===== config.mk =====
export PLATFORM = asap7
export DESIGN_NAME = io_bus_ctrl_flat
export DESIGN_NICKNAME = d
export VERILOG_FILES = /design/src/rtl/io_bus_ctrl_pkg.sv /design/src/rtl/io_bus_ctrl_if.sv /design/src/rtl/io_bus_ctrl_sync_fifo.sv /design/src/rtl/io_bus_ctrl.sv /design/src/flat_wrapper.sv
export SDC_FILE = /design/constraint.sdc
export NUM_CORES = 1
export LEC_CHECK = 0
export ABC_AREA = 1
export BUFFER_PORTS_ARGS = -buffer_cell BUFx2_ASAP7_75t_R
export CAP_MARGIN = 5
export CORE_ASPECT_RATIO = 0.75
export CORE_MARGIN = 0.75
export CORE_UTILIZATION = 61
export CORNER = WC
export DETAILED_ROUTE_END_ITERATION = 10
export PLACE_DENSITY = 0.95
export RECOVER_POWER = 100
export SLEW_MARGIN = 10
export SYNTH_ARGS = -nofsm -noshare
export SYNTH_HDL_FRONTEND = slang
export SYNTH_SLANG_ARGS = --single-unit

===== constraint.sdc =====
# times in ps, capacitances in fF
create_clock -name clk_i -period 990 [get_ports clk_i]
set_clock_uncertainty 20 [all_clocks]
set_input_delay 49.5 -clock clk_i [delete_from_list [all_inputs] [get_ports clk_i]]
set_output_delay 49.5 -clock clk_i [all_outputs]
set_load 2 [all_outputs]

===== src/rtl/io_bus_ctrl_pkg.sv =====
// io_bus_ctrl_pkg: shared constants and types for the memory-mapped I/O controller.
//   addr_t       - CPU register address (word index)
//   ADDR_*       - register map
//   STAT_*       - bit positions inside the STAT register
package io_bus_ctrl_pkg;

  typedef logic [3:0] addr_t;

  localparam addr_t ADDR_LED  = 4'h0;
  localparam addr_t ADDR_TXD  = 4'h1;
  localparam addr_t ADDR_STAT = 4'h2;
  localparam addr_t ADDR_ERRC = 4'h3;

  localparam int STAT_EMPTY   = 0;
  localparam int STAT_FULL    = 1;
  localparam int STAT_CNT_LSB = 8;
  localparam int STAT_CNT_W   = 8;
  localparam int STAT_ERR     = 16;

endpackage


===== src/rtl/io_bus_ctrl_if.sv =====
// io_bus_ctrl_if: CPU-side register bus of io_bus_ctrl.
//   write_i/read_i  strobes, one transfer per cycle
//   addr_i/wdata_i  register address and write data
//   stall_o         write not accepted this cycle (CPU holds request)
//   rdata_o/rvalid_o registered read data and its one-cycle valid pulse
// Modports: master (CPU), slave (controller).
interface io_bus_ctrl_if;
  import io_bus_ctrl_pkg::*;

  logic        write_i;
  logic        read_i;
  addr_t       addr_i;
  logic [31:0] wdata_i;
  logic        stall_o;
  logic [31:0] rdata_o;
  logic        rvalid_o;

  modport master (
    output write_i, read_i, addr_i, wdata_i,
    input  stall_o, rdata_o, rvalid_o
  );

  modport slave (
    input  write_i, read_i, addr_i, wdata_i,
    output stall_o, rdata_o, rvalid_o
  );

endinterface


===== src/rtl/io_bus_ctrl_sync_fifo.sv =====
// sync_fifo: single-clock FIFO with occupancy count.
//   clk_i, rst_i (async, active-high)
//   push_i/din_i   write side; ignored when full
//   pop_i/dout_o   read side; dout_o is the head entry; ignored when empty
//   full_o, empty_o, count_o ($clog2(DEPTH)+1 bits)
// DEPTH must be a power of two so the pointers wrap by natural overflow.
module sync_fifo #(
  parameter int WIDTH = 8,
  parameter int DEPTH = 8
) (
  input  logic                       clk_i,
  input  logic                       rst_i,
  input  logic                       push_i,
  input  logic [WIDTH-1:0]           din_i,
  input  logic                       pop_i,
  output logic [WIDTH-1:0]           dout_o,
  output logic                       full_o,
  output logic                       empty_o,
  output logic [$clog2(DEPTH):0]     count_o
);

  localparam int AW = $clog2(DEPTH);
  localparam int CW = AW + 1;

  logic [WIDTH-1:0] mem [DEPTH];
  logic [AW-1:0]    wr_ptr;
  logic [AW-1:0]    rd_ptr;
  logic [CW-1:0]    cnt;
  logic             do_push;
  logic             do_pop;

  assign full_o  = (cnt == CW'(DEPTH));
  assign empty_o = (cnt == '0);
  assign count_o = cnt;
  assign dout_o  = mem[rd_ptr];

  assign do_push = push_i && !full_o;
  assign do_pop  = pop_i && !empty_o;

  // Storage is not reset: contents are only observable through valid entries.
  always_ff @(posedge clk_i) begin
    if (do_push) mem[wr_ptr] <= din_i;
  end

  always_ff @(posedge clk_i or posedge rst_i) begin
    if (rst_i) begin
      wr_ptr <= '0;
      rd_ptr <= '0;
      cnt    <= '0;
    end else begin
      if (do_push) wr_ptr <= wr_ptr + 1'b1;
      if (do_pop)  rd_ptr <= rd_ptr + 1'b1;
      case ({do_push, do_pop})
        2'b10:   cnt <= cnt + 1'b1;
        2'b01:   cnt <= cnt - 1'b1;
        default: cnt <= cnt;
      endcase
    end
  end

endmodule


===== src/rtl/io_bus_ctrl.sv =====
// io_bus_ctrl: memory-mapped I/O controller between CPU strobes and peripherals.
//   clk_i, rst_i (async, active-high)
//   bus            CPU register bus (io_bus_ctrl_if.slave)
//   led_o          LED register
//   uart_valid_o/uart_data_o/uart_ready_i  TX byte stream out of the queue
//   err_o          sticky flag: access to an unmapped address
module io_bus_ctrl
  import io_bus_ctrl_pkg::*;
#(
  parameter int FIFO_DEPTH = 8,
  parameter int LED_W      = 6
) (
  input  logic             clk_i,
  input  logic             rst_i,
  io_bus_ctrl_if.slave     bus,
  output logic [LED_W-1:0] led_o,
  output logic             uart_valid_o,
  output logic [7:0]       uart_data_o,
  input  logic             uart_ready_i,
  output logic             err_o
);

  localparam int CW = $clog2(FIFO_DEPTH) + 1;

  logic          is_led, is_txd, is_stat, is_errc, is_unmapped;
  logic          fifo_full, fifo_empty;
  logic [CW-1:0] fifo_count;
  logic          push, pop;
  logic [31:0]   rd_mux;
  logic [31:0]   rdata_q;
  logic          rvalid_q;
  logic          err_q;
  logic [LED_W-1:0] led_q;
  logic          unused_wdata;

  assign is_led      = (bus.addr_i == ADDR_LED);
  assign is_txd      = (bus.addr_i == ADDR_TXD);
  assign is_stat     = (bus.addr_i == ADDR_STAT);
  assign is_errc     = (bus.addr_i == ADDR_ERRC);
  assign is_unmapped = !(is_led || is_txd || is_stat || is_errc);

  // Stall depends only on the registered full flag; a same-cycle pop
  // does not let the held write through.
  assign bus.stall_o = bus.write_i && is_txd && fifo_full;
  assign push        = bus.write_i && is_txd && !fifo_full;
  assign pop         = !fifo_empty && uart_ready_i;

  sync_fifo #(
    .WIDTH (8),
    .DEPTH (FIFO_DEPTH)
  ) u_fifo (
    .clk_i   (clk_i),
    .rst_i   (rst_i),
    .push_i  (push),
    .din_i   (bus.wdata_i[7:0]),
    .pop_i   (pop),
    .dout_o  (uart_data_o),
    .full_o  (fifo_full),
    .empty_o (fifo_empty),
    .count_o (fifo_count)
  );

  assign uart_valid_o = !fifo_empty;

  always_ff @(posedge clk_i or posedge rst_i) begin
    if (rst_i) begin
      led_q <= '0;
    end else if (bus.write_i && is_led) begin
      led_q <= bus.wdata_i[LED_W-1:0];
    end
  end

  assign led_o = led_q;

  // Clear has priority over a same-cycle unmapped access.
  always_ff @(posedge clk_i or posedge rst_i) begin
    if (rst_i) begin
      err_q <= 1'b0;
    end else if (bus.write_i && is_errc) begin
      err_q <= 1'b0;
    end else if ((bus.write_i || bus.read_i) && is_unmapped) begin
      err_q <= 1'b1;
    end
  end

  assign err_o = err_q;

  // Read mux samples pre-edge state, so STAT shows the queue before any
  // same-cycle push or pop.
  always_comb begin
    rd_mux = '0;
    if (is_led) begin
      rd_mux[LED_W-1:0] = led_q;
    end else if (is_stat) begin
      rd_mux[STAT_EMPTY] = fifo_empty;
      rd_mux[STAT_FULL]  = fifo_full;
      rd_mux[STAT_CNT_LSB +: STAT_CNT_W] = STAT_CNT_W'(fifo_count);
      rd_mux[STAT_ERR]   = err_q;
    end
  end

  always_ff @(posedge clk_i or posedge rst_i) begin
    if (rst_i) begin
      rvalid_q <= 1'b0;
      rdata_q  <= '0;
    end else begin
      rvalid_q <= bus.read_i;
      if (bus.read_i) rdata_q <= rd_mux;
    end
  end

  assign bus.rvalid_o = rvalid_q;
  assign bus.rdata_o  = rdata_q;

  assign unused_wdata = ^bus.wdata_i[31:8];

endmodule


===== src/flat_wrapper.sv =====
// flat-port wrapper written by rule: the top's interface ports become plain ports
module io_bus_ctrl_flat import io_bus_ctrl_pkg::*;
#(
  parameter int FIFO_DEPTH = 8,
  parameter int LED_W      = 6
)
  (clk_i, rst_i, led_o, uart_valid_o, uart_data_o, uart_ready_i, err_o, bus_write_i, bus_read_i, bus_addr_i, bus_wdata_i, bus_stall_o, bus_rdata_o, bus_rvalid_o);
  io_bus_ctrl_if bus_i ();
  input  logic clk_i;
  input  logic rst_i;
  output logic [LED_W-1:0] led_o;
  output logic uart_valid_o;
  output logic [7:0] uart_data_o;
  input  logic uart_ready_i;
  output logic err_o;
  input wire logic [$bits(bus_i.write_i)-1:0] bus_write_i;
  input wire logic [$bits(bus_i.read_i)-1:0] bus_read_i;
  input wire logic [$bits(bus_i.addr_i)-1:0] bus_addr_i;
  input wire logic [$bits(bus_i.wdata_i)-1:0] bus_wdata_i;
  output wire logic [$bits(bus_i.stall_o)-1:0] bus_stall_o;
  output wire logic [$bits(bus_i.rdata_o)-1:0] bus_rdata_o;
  output wire logic [$bits(bus_i.rvalid_o)-1:0] bus_rvalid_o;
  assign bus_i.write_i = bus_write_i;
  assign bus_i.read_i = bus_read_i;
  assign bus_i.addr_i = bus_addr_i;
  assign bus_i.wdata_i = bus_wdata_i;
  assign bus_stall_o = bus_i.stall_o;
  assign bus_rdata_o = bus_i.rdata_o;
  assign bus_rvalid_o = bus_i.rvalid_o;
  io_bus_ctrl #(.FIFO_DEPTH(FIFO_DEPTH), .LED_W(LED_W)) u_core (.clk_i(clk_i), .rst_i(rst_i), .bus(bus_i), .led_o(led_o), .uart_valid_o(uart_valid_o), .uart_data_o(uart_data_o), .uart_ready_i(uart_ready_i), .err_o(err_o));
endmodule

# ---- Word level (Yosys, flattened, before mapping)
# Memory sizes are Yosys's and may differ from the RTL's.
# Cells that the tools add are included.
dict set report classes {
  div_mod_pow 0
  n_mux 10
  order_cmp 0
  reduce_logical 20
  n_shift 0
  eq_ne 6
  multipliers 0
  bitwise 0
  n_addsub 4
}
# op count
set ops {}
lappend ops {{$mux 9} 2}
lappend ops {{$logic_and 1x1->1} 9}
lappend ops {{$eq 4x2->1 const B} 2}
lappend ops {{$logic_not 4->1} 2}
lappend ops {{$pmux 4 s2} 1}
lappend ops {{$add 3x1->3 const B} 2}
lappend ops {{$add 4x1->4 const B} 1}
lappend ops {{$eq 4x1->1 const B} 1}
lappend ops {{$eq 4x4->1 const B} 1}
lappend ops {{$logic_or 1x1->1} 4}
lappend ops {{$mux 1} 4}
lappend ops {{$mux 2} 2}
lappend ops {{$mux 4} 1}
lappend ops {{$reduce_bool 2->1} 2}
lappend ops {{$sub 4x1->4 const B} 1}
lappend ops {{$logic_not 1->1} 3}
lappend ops {{$eq 2x1->1 const B} 1}
lappend ops {{$eq 2x2->1 const B} 1}
dict set report totals {
  mem_bits_rw 64
  word_cells 48
  ff_bits 33
  memories 1
  rom_bits 0
  output_inout_bits 50
  inputBits 41
  latch_bits 0
}
# memory depth word_bits rd rd_clocked_by_memory_dff write_ports line
set mem_list {}
lappend mem_list {u_core.u_fifo.mem 8 8 1 0 1 io_bus_ctrl_sync_fifo.sv:25} ;# logic [WIDTH-1:0] mem [DEPTH];

# ---- Depth between registers and ports, before layout
# Gate-level depths: netlist of the first run.
dict set report depth {
  word_depth 8
  depth_mapped 11
  depth_no_buf 11
}

# ---- Cells and area by module
# Synthesis of the first run repeated with hierarchy kept, for this count alone.
dict set report hier_totals {
  cells_unflattened 596
  area_unflattened_um2 76.020
}
# mod n_inst seq_area_each_um2 area_each_um2 cells_each
set modules_own_cells {}
lappend modules_own_cells {sync_fifo 1 22.453 59.720 470}
lappend modules_own_cells {io_bus_ctrl 1 7.203 16.300 126}

# ---- Worst setup path after synthesis of the first run
# OpenSTA, ideal clock, no wires.
dict set report synth_path {
  path_type {reg-to-reg}
  from {reg u_core.u_fifo.cnt[2] (netlist: u_core.u_fifo.count_o[2])}
  to {reg u_core.u_fifo.cnt[2] (netlist: u_core.u_fifo.count_o[2])}
  path_stages_with_launch 11
  synth_period_minus_slack_ps 505.2
  path_slack_ps 484.8
  n_path_buf 0
  arrival_time_ps 448.3
  setup_ps 36.9
  cell_sequence {DFFASRHQNx1 -> AND2x2 -> NAND3x2 -> NAND2x2 -> NAND2x1 -> INVx1 -> FAx1 -> INVx1 -> AOI21x1 -> NOR3x1 -> NOR2x1}
}
dict set report synth_via {
  elab_chain_cells 6
}
# element line
set synth_rtl {}
lappend synth_rtl {{start: declaration} io_bus_ctrl_sync_fifo.sv:28} ;# logic [CW-1:0] cnt;
lappend synth_rtl {{start signal: assignment} io_bus_ctrl_sync_fifo.sv:54} ;# 2'b10: cnt <= cnt + 1'b1;
lappend synth_rtl {{start signal: assignment} io_bus_ctrl_sync_fifo.sv:55} ;# 2'b01: cnt <= cnt - 1'b1;
lappend synth_rtl {{start signal: assignment} io_bus_ctrl_sync_fifo.sv:56} ;# default: cnt <= cnt;
lappend synth_rtl {{$eq 4x4->1 / $logic_not 4->1 (equally long branches)} {io_bus_ctrl_sync_fifo.sv:32, io_bus_ctrl_sync_fifo.sv:33}}
lappend synth_rtl {{$logic_not 1->1 (on tied branches)} -}
lappend synth_rtl {{$logic_and 1x1->1 (on tied branches)} {io_bus_ctrl.sv:45, io_bus_ctrl.sv:46}}
lappend synth_rtl {{$logic_and 1x1->1 (on tied branches)} {io_bus_ctrl_sync_fifo.sv:37, io_bus_ctrl_sync_fifo.sv:38}}
lappend synth_rtl {{$eq 2x1->1 / $eq 2x2->1 (equally long branches)} io_bus_ctrl_sync_fifo.sv:53} ;# case ({do_push, do_pop})
lappend synth_rtl {{$pmux 4 s2 / $reduce_bool 2->1 (equally long branches)} -}
# Parallel ways exist; a longest one is shown, timed or not.
# A chain may end at the register's enable or synchronous reset.

# ---- Worst setup path in the final report of the first run
dict set report layout_path {
  from {reg u_core.u_fifo.rd_ptr[0]}
  to {out uart_data_o[5]}
}
dict set report layout_via {
  elab_chain_cells 1
}
# element line
set layout_rtl {}
lappend layout_rtl {{start: declaration} io_bus_ctrl_sync_fifo.sv:27} ;# logic [AW-1:0] rd_ptr;
lappend layout_rtl {{start signal: assignment} io_bus_ctrl_sync_fifo.sv:52} ;# if (do_pop) rd_ptr <= rd_ptr + 1'b1;
lappend layout_rtl {{$mem_v2 8x8} -}
lappend layout_rtl {{end: declaration} flat_wrapper.sv:13} ;# output logic [7:0] uart_data_o;
# No other way between the ends.

==> flow_summary.html, run 1 <==
<table>
<tr><th>Metric</th><th>Value</th></tr>
<tr><th colspan="2">Status</th></tr>
<tr><td>Outcome</td><td>finished with violations</td></tr>
<tr><td>Violations in the final reports</td><td>max-slew violations</td></tr>
<tr><th colspan="2">STA</th></tr>
<tr><td>Period Utilization, post-route</td><td>between 70 and 80%</td></tr>
<tr><td>RSZ-0062 raised after global routing</td><td>no</td></tr>
<tr><td>PnR worst setup slack</td><td>225 ps</td></tr>
<tr><td>Endpoints failing hold</td><td>0</td></tr>
<tr><td>Min cycle time layout</td><td>765 ps</td></tr>
<tr><td>Fmax</td><td>1310 MHz</td></tr>
<tr><td>Slew of the pin with the lowest slew margin</td><td>401 ps</td></tr>
<tr><td>Setup TNS after final layout</td><td>0 ps</td></tr>
<tr><td>Number of pins with negative max-slew slack in the final report</td><td>91</td></tr>
<tr><td>Final setup violation count</td><td>0</td></tr>
<tr><td>Max-slew headroom</td><td>-25.5%</td></tr>
<tr><th colspan="2">Setup path</th></tr>
<tr><td>RR Endpoint</td><td>u_core.u_fifo.wr_ptr[2]$_DFFE_PP0P_</td></tr>
<tr><td>Start point of the critical path</td><td>u_core.u_fifo.rd_ptr[0]$_DFFE_PP0P_</td></tr>
<tr><td>CP required</td><td>roughly 920 ps</td></tr>
<tr><td>Register-to-register setup slack</td><td>296 ps</td></tr>
<tr><td>Worst Setup End Kind</td><td>output port</td></tr>
<tr><td>Critical Path, Cell by Cell</td><td>BUFx2, INVx1, AO21x1, AO21x1, AO21x1, OAI21x1, BUFx2</td></tr>
<tr><td>CP max stage delay</td><td>roughly 190 ps</td></tr>
<tr><td>Cell with the most instances on the worst path</td><td>AO21x1_ASAP7_75t_R</td></tr>
<tr><td>Critical Path Start Type</td><td>flop</td></tr>
<tr><td>WP data arrival</td><td>around 700 ps</td></tr>
<tr><td>Worst-path fanout max</td><td>34</td></tr>
<tr><td>Reg2Reg Depth</td><td>6</td></tr>
<tr><td>Startpoint of the lowest-slack register-to-register path</td><td>u_core.u_fifo.count_o[1]$_DFFE_PP0P_</td></tr>
<tr><td>Slowest-stage cell, CP</td><td>INVx1_ASAP7_75t_R</td></tr>
<tr><td>Critical path class</td><td>reg2out</td></tr>
<tr><th colspan="2">Die</th></tr>
<tr><td>Die width</td><td>14.1 µm</td></tr>
<tr><td>Chip Height</td><td>11.0 µm</td></tr>
<tr><td>Area of the placeable core</td><td>between 100 and 150 µm²</td></tr>
<tr><td>I/O Pins</td><td>91</td></tr>
<tr><td>Die outline area</td><td>155 µm²</td></tr>
<tr><td>Initial Utilization</td><td>63.1%</td></tr>
<tr><td>Row count</td><td>34</td></tr>
<tr><th colspan="2">Clocking</th></tr>
<tr><td>Clock tree from TritonCTS</td><td>done</td></tr>
<tr><td>Clk sink count</td><td>93</td></tr>
<tr><td>TritonCTS Buffers</td><td>9</td></tr>
<tr><td>CTS root buffer</td><td>BUFx4_ASAP7_75t_R</td></tr>
<tr><td>Maximum root-to-sink buffer count</td><td>2</td></tr>
<tr><td>Latest clock arrival within the worst-skew pair</td><td>95 ps</td></tr>
<tr><td>Clock-pin slew of the registers on the worst-case setup and hold paths</td><td>between 40 and 50 ps</td></tr>
<tr><td>Depth of the CTS H-tree</td><td>3</td></tr>
<tr><th colspan="2">Power and ir drop</th></tr>
<tr><td>Leakage Power</td><td>about 830 nW</td></tr>
<tr><td>VDD IR-drop max</td><td>0.00149 V</td></tr>
<tr><td>Total Power</td><td>0.377 mW</td></tr>
<tr><td>Power per unit of standard cell area</td><td>4810 nW/µm²</td></tr>
<tr><th colspan="2">Global route</th></tr>
<tr><td>Total global-route track usage</td><td>12.0%</td></tr>
<tr><td>First-pass GRT wire length</td><td>2.39 mm</td></tr>
<tr><td>Vias in the first global route</td><td>5121</td></tr>
<tr><td>Largest net degree at the start of global routing</td><td>37</td></tr>
<tr><td>Overflow left after global routing</td><td>0</td></tr>
<tr><th colspan="2">Detailed routing</th></tr>
<tr><td>Vias/cell</td><td>between 7 and 8</td></tr>
<tr><td>Via total after detailed routing</td><td>roughly 5400</td></tr>
<tr><td>Drc violations</td><td>0</td></tr>
<tr><td>Remaining number of nets flagged by the antenna check after routing</td><td>0</td></tr>
<tr><td>Post-detailed-route wirelength per cell</td><td>2.06 µm</td></tr>
<tr><td>Number of DRC markers after the initial detailed-route iteration</td><td>136</td></tr>
<tr><td>Number of optimization iterations in the first detailed-route pass</td><td>4</td></tr>
<tr><td>Total Routed Length</td><td>1.46 mm</td></tr>
<tr><th colspan="2">Synth</th></tr>
<tr><td>Ranking of synthesized cells by area</td><td>DFFHQNx1_ASAP7_75t_R (26%), DFFASRHQNx1_ASAP7_75t_R (15%), AO21x1_ASAP7_75t_R (15%)</td></tr>
<tr><td>Flop and latch count out of synthesis</td><td>93</td></tr>
<tr><td>Post-synthesis area per instance</td><td>roughly 0.13 µm²</td></tr>
<tr><td>Area fraction in and, or, nand and nor cells after synthesis</td><td>25.8%</td></tr>
<tr><td>Async set-or-reset flop fraction in the synthesized netlist</td><td>31.2%</td></tr>
<tr><td>Proportion of netlist area held by the largest area contributor</td><td>25.6%</td></tr>
<tr><td>Portion of the post-synthesis area used by sequential elements</td><td>40.7%</td></tr>
<tr><td>Instance count of the mapped netlist</td><td>around 580</td></tr>
<tr><td>Largest family of logic cells by synthesized area</td><td>simple AND/OR/NAND/NOR gates</td></tr>
<tr><td>Leading post-synthesis cells by instance count</td><td>AO21x1_ASAP7_75t_R (122), DFFHQNx1_ASAP7_75t_R (64), INVx1_ASAP7_75t_R (49), BUFx2_ASAP7_75t_R (46)</td></tr>
<tr><td>Share of the synthesized area in compound gates (AO/OA/AOI/OAI)</td><td>22.2%</td></tr>
<tr><td>Yosys warns</td><td>1</td></tr>
<tr><td>Post-synthesis instance area</td><td>72.9 µm²</td></tr>
<tr><td>Synth Flop Type</td><td>DFFHQNx1_ASAP7_75t_R</td></tr>
<tr><td>Cell with the most instances after synthesis</td><td>AO21x1_ASAP7_75t_R</td></tr>
<tr><td>Synthesized-area fraction occupied by xor and xnor cells</td><td>1.76%</td></tr>
<tr><td>Biggest area consumer among synthesized cells</td><td>DFFHQNx1_ASAP7_75t_R</td></tr>
<tr><td>Number of distinct library cell variants in the gate-level netlist after synthesis</td><td>29</td></tr>
<tr><td>Adder-cell share of the synthesized area</td><td>0.280%</td></tr>
<tr><th colspan="2">Place</th></tr>
<tr><td>Global placement routability congestion</td><td>0.570</td></tr>
<tr><td>Placed instance count</td><td>686</td></tr>
<tr><td>Placement-stage cell area</td><td>76.2 µm²</td></tr>
<tr><td>Placed wire-length estimate after detailed placement</td><td>roughly 1000 µm</td></tr>
<tr><td>Number of port buffers</td><td>45</td></tr>
<tr><td>Worst slack, placed</td><td>418 ps</td></tr>
<tr><th colspan="2">Flow run</th></tr>
<tr><td>Max_cap viols</td><td>0</td></tr>
<tr><th colspan="2">Layout</th></tr>
<tr><td>Final Net Count</td><td>676</td></tr>
<tr><td>Area growth syn-to-layout</td><td>7.58%</td></tr>
<tr><td>Fraction of layout instances using a drive strength above 1</td><td>22.4%</td></tr>
<tr><td>Number of filler cells placed in the layout</td><td>529</td></tr>
<tr><td>Final standard cell area without fillers</td><td>78.4 µm²</td></tr>
<tr><td>Count of placed standard cells in the final layout, fillers left out</td><td>707</td></tr>
<tr><td>ANT cells</td><td>0</td></tr>
<tr><th colspan="2">Hold path</th></tr>
<tr><td>Hold Path End</td><td>u_core.u_fifo.count_o[2]$_DFFE_PP0P_</td></tr>
<tr><td>Hold Path Cell Cnt</td><td>5</td></tr>
<tr><td>Worst hold-check path type</td><td>in2reg</td></tr>
<tr><td>Startpoint of the lowest-slack hold path</td><td>uart_ready_i</td></tr>
</table>
[cell type report]
cell class                      instances  area [µm²]  area share [%]
Clock buffer                           15        2.07            2.64
Clock inverter                          1      0.0729          0.0930
Inverter                               52        2.29            2.92
Multi-Input combinational cell        375        36.3            46.3
Sequential cell                        93        29.7            37.8
Tap cell                               68        1.98            2.53
Tie cell                               50        2.19            2.79
Timing Repair Buffer                   53        3.86            4.93
[critical path: cells and delay by family, from the launching register on]
family                 cells  cell delay, ps
buffers and inverters      3             336
flip-flops                 1              86
AO/OA/AOI/OAI              4             162
[power by group]
part / leakage (nW) / internal (mW) / total, mW / switching [mW]
Sequential: 278 / 0.124 / 0.142 / 0.0180
Combinational: 512 / 0.0792 / 0.175 / 0.0953
Clock: 39.3 / 0.0316 / 0.0600 / 0.0283
Total: 830 / 0.235 / 0.377 / 0.142
[what timing repair did]
action | CTS | global route
hold endpoints to repair | 33 | 0
setup buffers | 0 | 0
hold buffers | 5 | 0
gates resized for setup | 0 | 0
[sequential cells by signal, summed over array words and instances (netlist names)]
signal	cells
u_core.u_fifo.mem	64
u_core.bus.rdata_o	11
u_core.led_o	6
u_core.u_fifo.count_o	4
u_core.u_fifo.rd_ptr	3
u_core.u_fifo.wr_ptr	3
u_core.bus.rvalid_o	1
u_core.err_o	1
[cell families after synthesis]
kind of cell               after synthesis
AOI/OAI and AO/OA                      173
xor gates and xnor gates                 8
adders and majority gates                1
buffers and inverters                  108
DFF                                     93
other                                    2
and+or+nand+nor                        193
[layout by cell type (no fill, tap or decap), types with 12 or more instances in the layout]
cell type                netlist  routed
OAI21x1_ASAP7_75t_R           12      12
OR3x1_ASAP7_75t_R             26      26
NAND2x1_ASAP7_75t_R           36      38
DFFASRHQNx1_ASAP7_75t_R       29      29
NAND2x2_ASAP7_75t_R           15      13
AND2x2_ASAP7_75t_R            13      13
DFFHQNx1_ASAP7_75t_R          64      64
AO21x1_ASAP7_75t_R           122     122
AND3x1_ASAP7_75t_R            38      38
TIEHIx1_ASAP7_75t_R            1      29
INVx1_ASAP7_75t_R             49      51
TIELOx1_ASAP7_75t_R            1      21
OA21x2_ASAP7_75t_R            32      32
OR4x1_ASAP7_75t_R             16      16
NOR2x1_ASAP7_75t_R            38      40
BUFx2_ASAP7_75t_R             46      53
[worst max-delay path by stage]
stage,end,slack (ps)
2_1_floorplan,u_core.u_fifo.count_o[2]$_DFFE_PP0P_,485
3_3_place_gp,uart_data_o[1],422
3_5_place_dp,uart_data_o[1],418
4_1_cts,uart_data_o[1],308
5_1_grt,uart_data_o[3],201
6_report,uart_data_o[5],225
[metrics by stage]
step	util [%]	hold WS, ps
after detailed placement	66.0	58.9
after CTS	68.2	2.23
after floorplan	-	10.6
after global routing	67.9	1.36
after global placement	66.0	57.9
final	67.9	4.11
[layer usage]
metal / wire length (µm) / vias up / global-route usage [%] / share of wire, %
M1: - / 1962 / - / -
M2: 474 / 2826 / 27.5 / 32
M3: 733 / 492 / 24.3 / 50
M4: 209 / 72 / 3.45 / 14
M5: 42 / 0 / 2.93 / 2.9
M6: 0 / 0 / 0 / 0
M7: 0 / - / 0 / 0
Power figures use the tool's default switching activity.
==> inputs of run 2 (changes only) <==
- ABC_AREA: 1 -> 0
- CORE_UTILIZATION: 61 -> 57
- PLACE_DENSITY: 0.95 -> 0.91
- clock period: 990 -> 803 ps (I/O delays scaled with it)
==> run 2 against run 1 <==
Net effect: the flow still finishes with violations (max-slew violations); sequential power grew 27%; critical path depth shrank 1; count of clock-buffer cells in the layout shrank 1; worst setup slack lost 41 ps; global-route usage shrank 2.4 points; area after synthesis shrank 5.9%; final cell count shrank 4.8%; cell area shrank 5.7%; clock power grew 7.0%; hold slack lost 0.25 ps; sequential share of layout area grew 2.3 points.
==> flow_summary.html, run 2 <==
<table>
<tr><th>Metric</th><th>Value</th></tr>
<tr><th colspan="2">Place</th></tr>
<tr><td>Worst slack, placed</td><td>267 ps (-151 ps)</td></tr>
<tr><td>Global placement routability congestion</td><td>0.596 (+4.4%)</td></tr>
<tr><td>Placed instance count</td><td>629 (-8.3%)</td></tr>
<tr><td>Placement-stage cell area</td><td>70.5 µm² (-7.6%)</td></tr>
<tr><td>Number of port buffers</td><td>45 (unchanged)</td></tr>
<tr><td>Placed wire-length estimate after detailed placement</td><td>788 µm (-21%)</td></tr>
<tr><th colspan="2">Synth</th></tr>
<tr><td>Synth Flop Type</td><td>DFFHQNx1_ASAP7_75t_R</td></tr>
<tr><td>Yosys warns</td><td>1 (unchanged)</td></tr>
<tr><td>Leading post-synthesis cells by instance count</td><td>NAND2x1_ASAP7_75t_R (91), INVx1_ASAP7_75t_R (69), DFFHQNx1_ASAP7_75t_R (64), OA21x2_ASAP7_75t_R (64), BUFx2_ASAP7_75t_R (42)</td></tr>
<tr><td>Portion of the post-synthesis area used by sequential elements</td><td>43.2% (+2.5 points)</td></tr>
<tr><td>Ranking of synthesized cells by area</td><td>DFFHQNx1_ASAP7_75t_R (27%), DFFASRHQNx1_ASAP7_75t_R (16%), NAND2x1_ASAP7_75t_R (12%)</td></tr>
<tr><td>Post-synthesis instance area</td><td>68.6 µm² (-5.9%)</td></tr>
<tr><td>Instance count of the mapped netlist</td><td>522 (-9.7%)</td></tr>
<tr><td>Area fraction in and, or, nand and nor cells after synthesis</td><td>20.8% (-5.0 points)</td></tr>
<tr><td>Synthesized-area fraction occupied by xor and xnor cells</td><td>1.64% (-0.12 points)</td></tr>
<tr><td>Flop and latch count out of synthesis</td><td>93 (unchanged)</td></tr>
<tr><td>Biggest area consumer among synthesized cells</td><td>DFFHQNx1_ASAP7_75t_R</td></tr>
<tr><td>Share of the synthesized area in compound gates (AO/OA/AOI/OAI)</td><td>21.0% (-1.2 points)</td></tr>
<tr><td>Proportion of netlist area held by the largest area contributor</td><td>27.2% (+1.6 points)</td></tr>
<tr><td>Adder-cell share of the synthesized area</td><td>0.297% (+0.017 points)</td></tr>
<tr><td>Number of distinct library cell variants in the gate-level netlist after synthesis</td><td>32 (+10%)</td></tr>
<tr><td>Cell with the most instances after synthesis</td><td>NAND2x1_ASAP7_75t_R</td></tr>
<tr><td>Largest family of logic cells by synthesized area</td><td>compound AO/OA/AOI/OAI gates</td></tr>
<tr><td>Async set-or-reset flop fraction in the synthesized netlist</td><td>31.2% (unchanged)</td></tr>
<tr><td>Post-synthesis area per instance</td><td>0.131 µm² (+4.2%)</td></tr>
<tr><th colspan="2">Hold path</th></tr>
<tr><td>Worst hold-check path type</td><td>in2reg</td></tr>
<tr><th colspan="2">Clocking</th></tr>
<tr><td>TritonCTS Buffers</td><td>9 (unchanged)</td></tr>
<tr><td>Maximum root-to-sink buffer count</td><td>2 (unchanged)</td></tr>
<tr><td>Clock-pin slew of the registers on the worst-case setup and hold paths</td><td>39 ps (about the same)</td></tr>
<tr><td>Latest clock arrival within the worst-skew pair</td><td>95 ps (about the same)</td></tr>
<tr><td>Clk sink count</td><td>93 (unchanged)</td></tr>
<tr><td>Post-CTS Repair Setup Buffers</td><td>0 (unchanged)</td></tr>
<tr><td>Clock tree from TritonCTS</td><td>done</td></tr>
<tr><td>CTS root buffer</td><td>BUFx4_ASAP7_75t_R</td></tr>
<tr><td>Depth of the CTS H-tree</td><td>3 (unchanged)</td></tr>
<tr><th colspan="2">Detailed routing</th></tr>
<tr><td>Vias/cell</td><td>6.80 (-10%)</td></tr>
<tr><td>Drc violations</td><td>0 (unchanged)</td></tr>
<tr><td>Post-detailed-route wirelength per cell</td><td>1.74 µm (-16%)</td></tr>
<tr><td>Via total after detailed routing</td><td>4574 (-15%)</td></tr>
<tr><td>M2 WL</td><td>419 µm (-12%)</td></tr>
<tr><td>Number of optimization iterations in the first detailed-route pass</td><td>4 (unchanged)</td></tr>
<tr><td>DR WL M3</td><td>577 µm (-21%)</td></tr>
<tr><td>M4 routed wirelength</td><td>127 µm (-39%)</td></tr>
<tr><td>Remaining number of nets flagged by the antenna check after routing</td><td>0 (unchanged)</td></tr>
<tr><td>Total Routed Length</td><td>1.17 mm (-20%)</td></tr>
<tr><td>Number of DRC markers after the initial detailed-route iteration</td><td>125 (-8.1%)</td></tr>
<tr><th colspan="2">Setup path</th></tr>
<tr><td>Reg2Reg Depth</td><td>8 (+2)</td></tr>
<tr><td>Worst Setup End Kind</td><td>output port</td></tr>
<tr><td>CP required</td><td>743 ps (-178 ps)</td></tr>
<tr><td>Register-to-register setup slack</td><td>264 ps (-32 ps)</td></tr>
<tr><td>Critical path class</td><td>reg2out</td></tr>
<tr><td>Startpoint of the lowest-slack register-to-register path</td><td>u_core.u_fifo.count_o[0]$_DFFE_PP0P_</td></tr>
<tr><td>Worst-path fanout max</td><td>46 (+35%)</td></tr>
<tr><td>Critical Path Start Type</td><td>flop</td></tr>
<tr><td>Endpoint of the most critical setup path</td><td>uart_data_o[2]</td></tr>
<tr><td>Start point of the critical path</td><td>u_core.u_fifo.rd_ptr[0]$_DFFE_PP0P_</td></tr>
<tr><td>RR Endpoint</td><td>u_core.u_fifo.count_o[2]$_DFFE_PP0P_</td></tr>
<tr><td>WP data arrival</td><td>559 ps (-136 ps)</td></tr>
<tr><th colspan="2">Global route</th></tr>
<tr><td>Overflow left after global routing</td><td>0 (unchanged)</td></tr>
<tr><td>Total global-route track usage</td><td>9.56% (-2.4 points)</td></tr>
<tr><td>Vias in the first global route</td><td>4273 (-17%)</td></tr>
<tr><td>First-pass GRT wire length</td><td>1.92 mm (-20%)</td></tr>
<tr><td>Largest net degree at the start of global routing</td><td>47 (+27%)</td></tr>
<tr><th colspan="2">Die</th></tr>
<tr><td>Chip Height</td><td>11.0 µm (+0.33%)</td></tr>
<tr><td>Initial Utilization</td><td>59.2% (-4.0 points)</td></tr>
<tr><td>Die outline area</td><td>156 µm² (+0.66%)</td></tr>
<tr><td>Area of the placeable core</td><td>116 µm² (+0.43%)</td></tr>
<tr><td>Die width</td><td>14.2 µm (+0.33%)</td></tr>
<tr><td>Row count</td><td>34 (unchanged)</td></tr>
<tr><td>I/O Pins</td><td>91 (unchanged)</td></tr>
<tr><th colspan="2">STA</th></tr>
<tr><td>Final setup violation count</td><td>0 (unchanged)</td></tr>
<tr><td>Number of pins with negative max-slew slack in the final report</td><td>30 (-67%)</td></tr>
<tr><td>Min cycle time layout</td><td>619 ps</td></tr>
<tr><td>Period Utilization, post-route</td><td>77.1%</td></tr>
<tr><td>Setup TNS after final layout</td><td>0 ps (unchanged)</td></tr>
<tr><td>Endpoints failing hold</td><td>0 (unchanged)</td></tr>
<tr><td>RSZ-0062 raised after global routing</td><td>no</td></tr>
<tr><td>PnR worst setup slack</td><td>184 ps (-41.2 ps)</td></tr>
<tr><td>Fmax</td><td>1620 MHz</td></tr>
<tr><td>Slew of the pin with the lowest slew margin</td><td>388 ps (-13.1 ps)</td></tr>
<tr><td>Max-slew headroom</td><td>-21.4% (+4.1 points)</td></tr>
<tr><th colspan="2">Status</th></tr>
<tr><td>Violations in the final reports</td><td>max-slew violations</td></tr>
<tr><td>Outcome</td><td>finished with violations</td></tr>
<tr><th colspan="2">Power and ir drop</th></tr>
<tr><td>Power per unit of standard cell area</td><td>5610 nW/µm² (+17%)</td></tr>
<tr><td>VDD IR-drop max</td><td>0.00167 V (+13%)</td></tr>
<tr><td>Leakage Power</td><td>788 nW (-5.0%)</td></tr>
<tr><th colspan="2">Layout</th></tr>
<tr><td>Number of filler cells placed in the layout</td><td>552 (+4.3%)</td></tr>
<tr><td>Most common library cell in the layout ignoring fill and taps</td><td>NAND2x1_ASAP7_75t_R</td></tr>
<tr><td>Sequential cell area in the final layout</td><td>29.7 µm² (unchanged)</td></tr>
<tr><td>Multi-input combinational cell area</td><td>29.7 µm² (-18%)</td></tr>
<tr><td>Most used cells in the layout excluding fill and tap cells</td><td>NAND2x1_ASAP7_75t_R (91), BUFx2_ASAP7_75t_R (78), INVx1_ASAP7_75t_R (69)</td></tr>
<tr><td>Final standard cell area without fillers</td><td>73.9 µm² (-5.7%)</td></tr>
<tr><td>Area growth syn-to-layout</td><td>7.73%</td></tr>
<tr><td>ANT cells</td><td>0 (unchanged)</td></tr>
<tr><td>Fraction of layout instances using a drive strength above 1</td><td>33.2% (+11 points)</td></tr>
<tr><td>Register containing the most flip-flops in the final layout</td><td>u_core.u_fifo.mem</td></tr>
<tr><td>Final Net Count</td><td>642 (-5.0%)</td></tr>
<tr><td>Count of placed standard cells in the final layout, fillers left out</td><td>673 (-4.8%)</td></tr>
<tr><td>Largest register FFs</td><td>64 (unchanged)</td></tr>
<tr><th colspan="2">Flow run</th></tr>
<tr><td>Max_cap viols</td><td>0 (unchanged)</td></tr>
</table>
[run 2: metrics by stage]
stage | util, % | hold slack, ps | power (mW)
final | 63.7 | 3.86 | 0.415
after global routing | 63.7 | 0.368 | 0.429
after CTS | 63.9 | 1.12 | 0.415
after detailed placement | 60.7 | 56.7 | 0.352
after global placement | 60.7 | 55.7 | 0.349
after floorplan | - | 1.29 | 0.330
[run 2: how the worst min path moves through the flow]
stage,from,cells past startpoint,slack (ps),endpoint
finish,uart_ready_i,5,4,u_core.u_fifo.count_o[3]$_DFFE_PP0P_
global route,uart_ready_i,5,0.4,u_core.u_fifo.count_o[3]$_DFFE_PP0P_
CTS,bus_wdata_i[3],3,1,u_core.led_o[3]$_DFFE_PP0P_
detailed placement,bus_read_i,1,57,u_core.bus.rvalid_o$_DFF_PP0_
global placement,bus_read_i,1,56,u_core.bus.rvalid_o$_DFF_PP0_
floorplan,bus_read_i,0,1,u_core.bus.rvalid_o$_DFF_PP0_
[run 2: report_power, final]
| group | total [mW] | leakage (nW) | switching [mW] | internal (mW) |
|---|---|---|---|---|
| Clock | 0.0642 | 31.0 | 0.0341 | 0.0300 |
| Sequential | 0.180 | 280 | 0.0268 | 0.153 |
| Combinational | 0.171 | 477 | 0.0765 | 0.0938 |
| Total | 0.415 | 788 | 0.137 | 0.277 |
[run 2: layout make-up]
| class | instances | share of cell area, % |
|---|---|---|
| clock buffer | 14 | 2.23 |
| clock inverter | 2 | 0.217 |
| inverter | 70 | 4.16 |
| multi-input combinational | 300 | 40.1 |
| sequential | 93 | 40.1 |
| tap | 68 | 2.68 |
| tie | 50 | 2.96 |
| timing repair buffer | 76 | 7.49 |
[run 2: logic make-up after synthesis]
family          Yosys count
other cells               2
flops                    93
compound gates          138
simple gates            154
buf+inv                 127
xor+xnor                  7
fa+ha+maj                 1
[run 2: repair_timing]
item,4_1_cts,5_1_grt
hold endpoints to repair,105,5
hold buffers,26,2
resized for setup,0,0
[run 2: metal layers]
| metal | track usage, % | share of wire (%) |
|---|---|---|
| M2 | 21.7 | 36 |
| M3 | 19.0 | 49 |
| M4 | 2.96 | 11 |
| M5 | 3.08 | 4.1 |
| M6 | 0 | 0 |
| M7 | 0 | 0 |
[run 2: worst max-delay path, stage by stage (launching register included)]
cell                     delay [ps]
DFFASRHQNx1_ASAP7_75t_R          93
BUFx2_ASAP7_75t_R               149
NAND2x1_ASAP7_75t_R              29
OA211x2_ASAP7_75t_R              65
OR3x1_ASAP7_75t_R                51
OA21x2_ASAP7_75t_R               32
BUFx2_ASAP7_75t_R                35
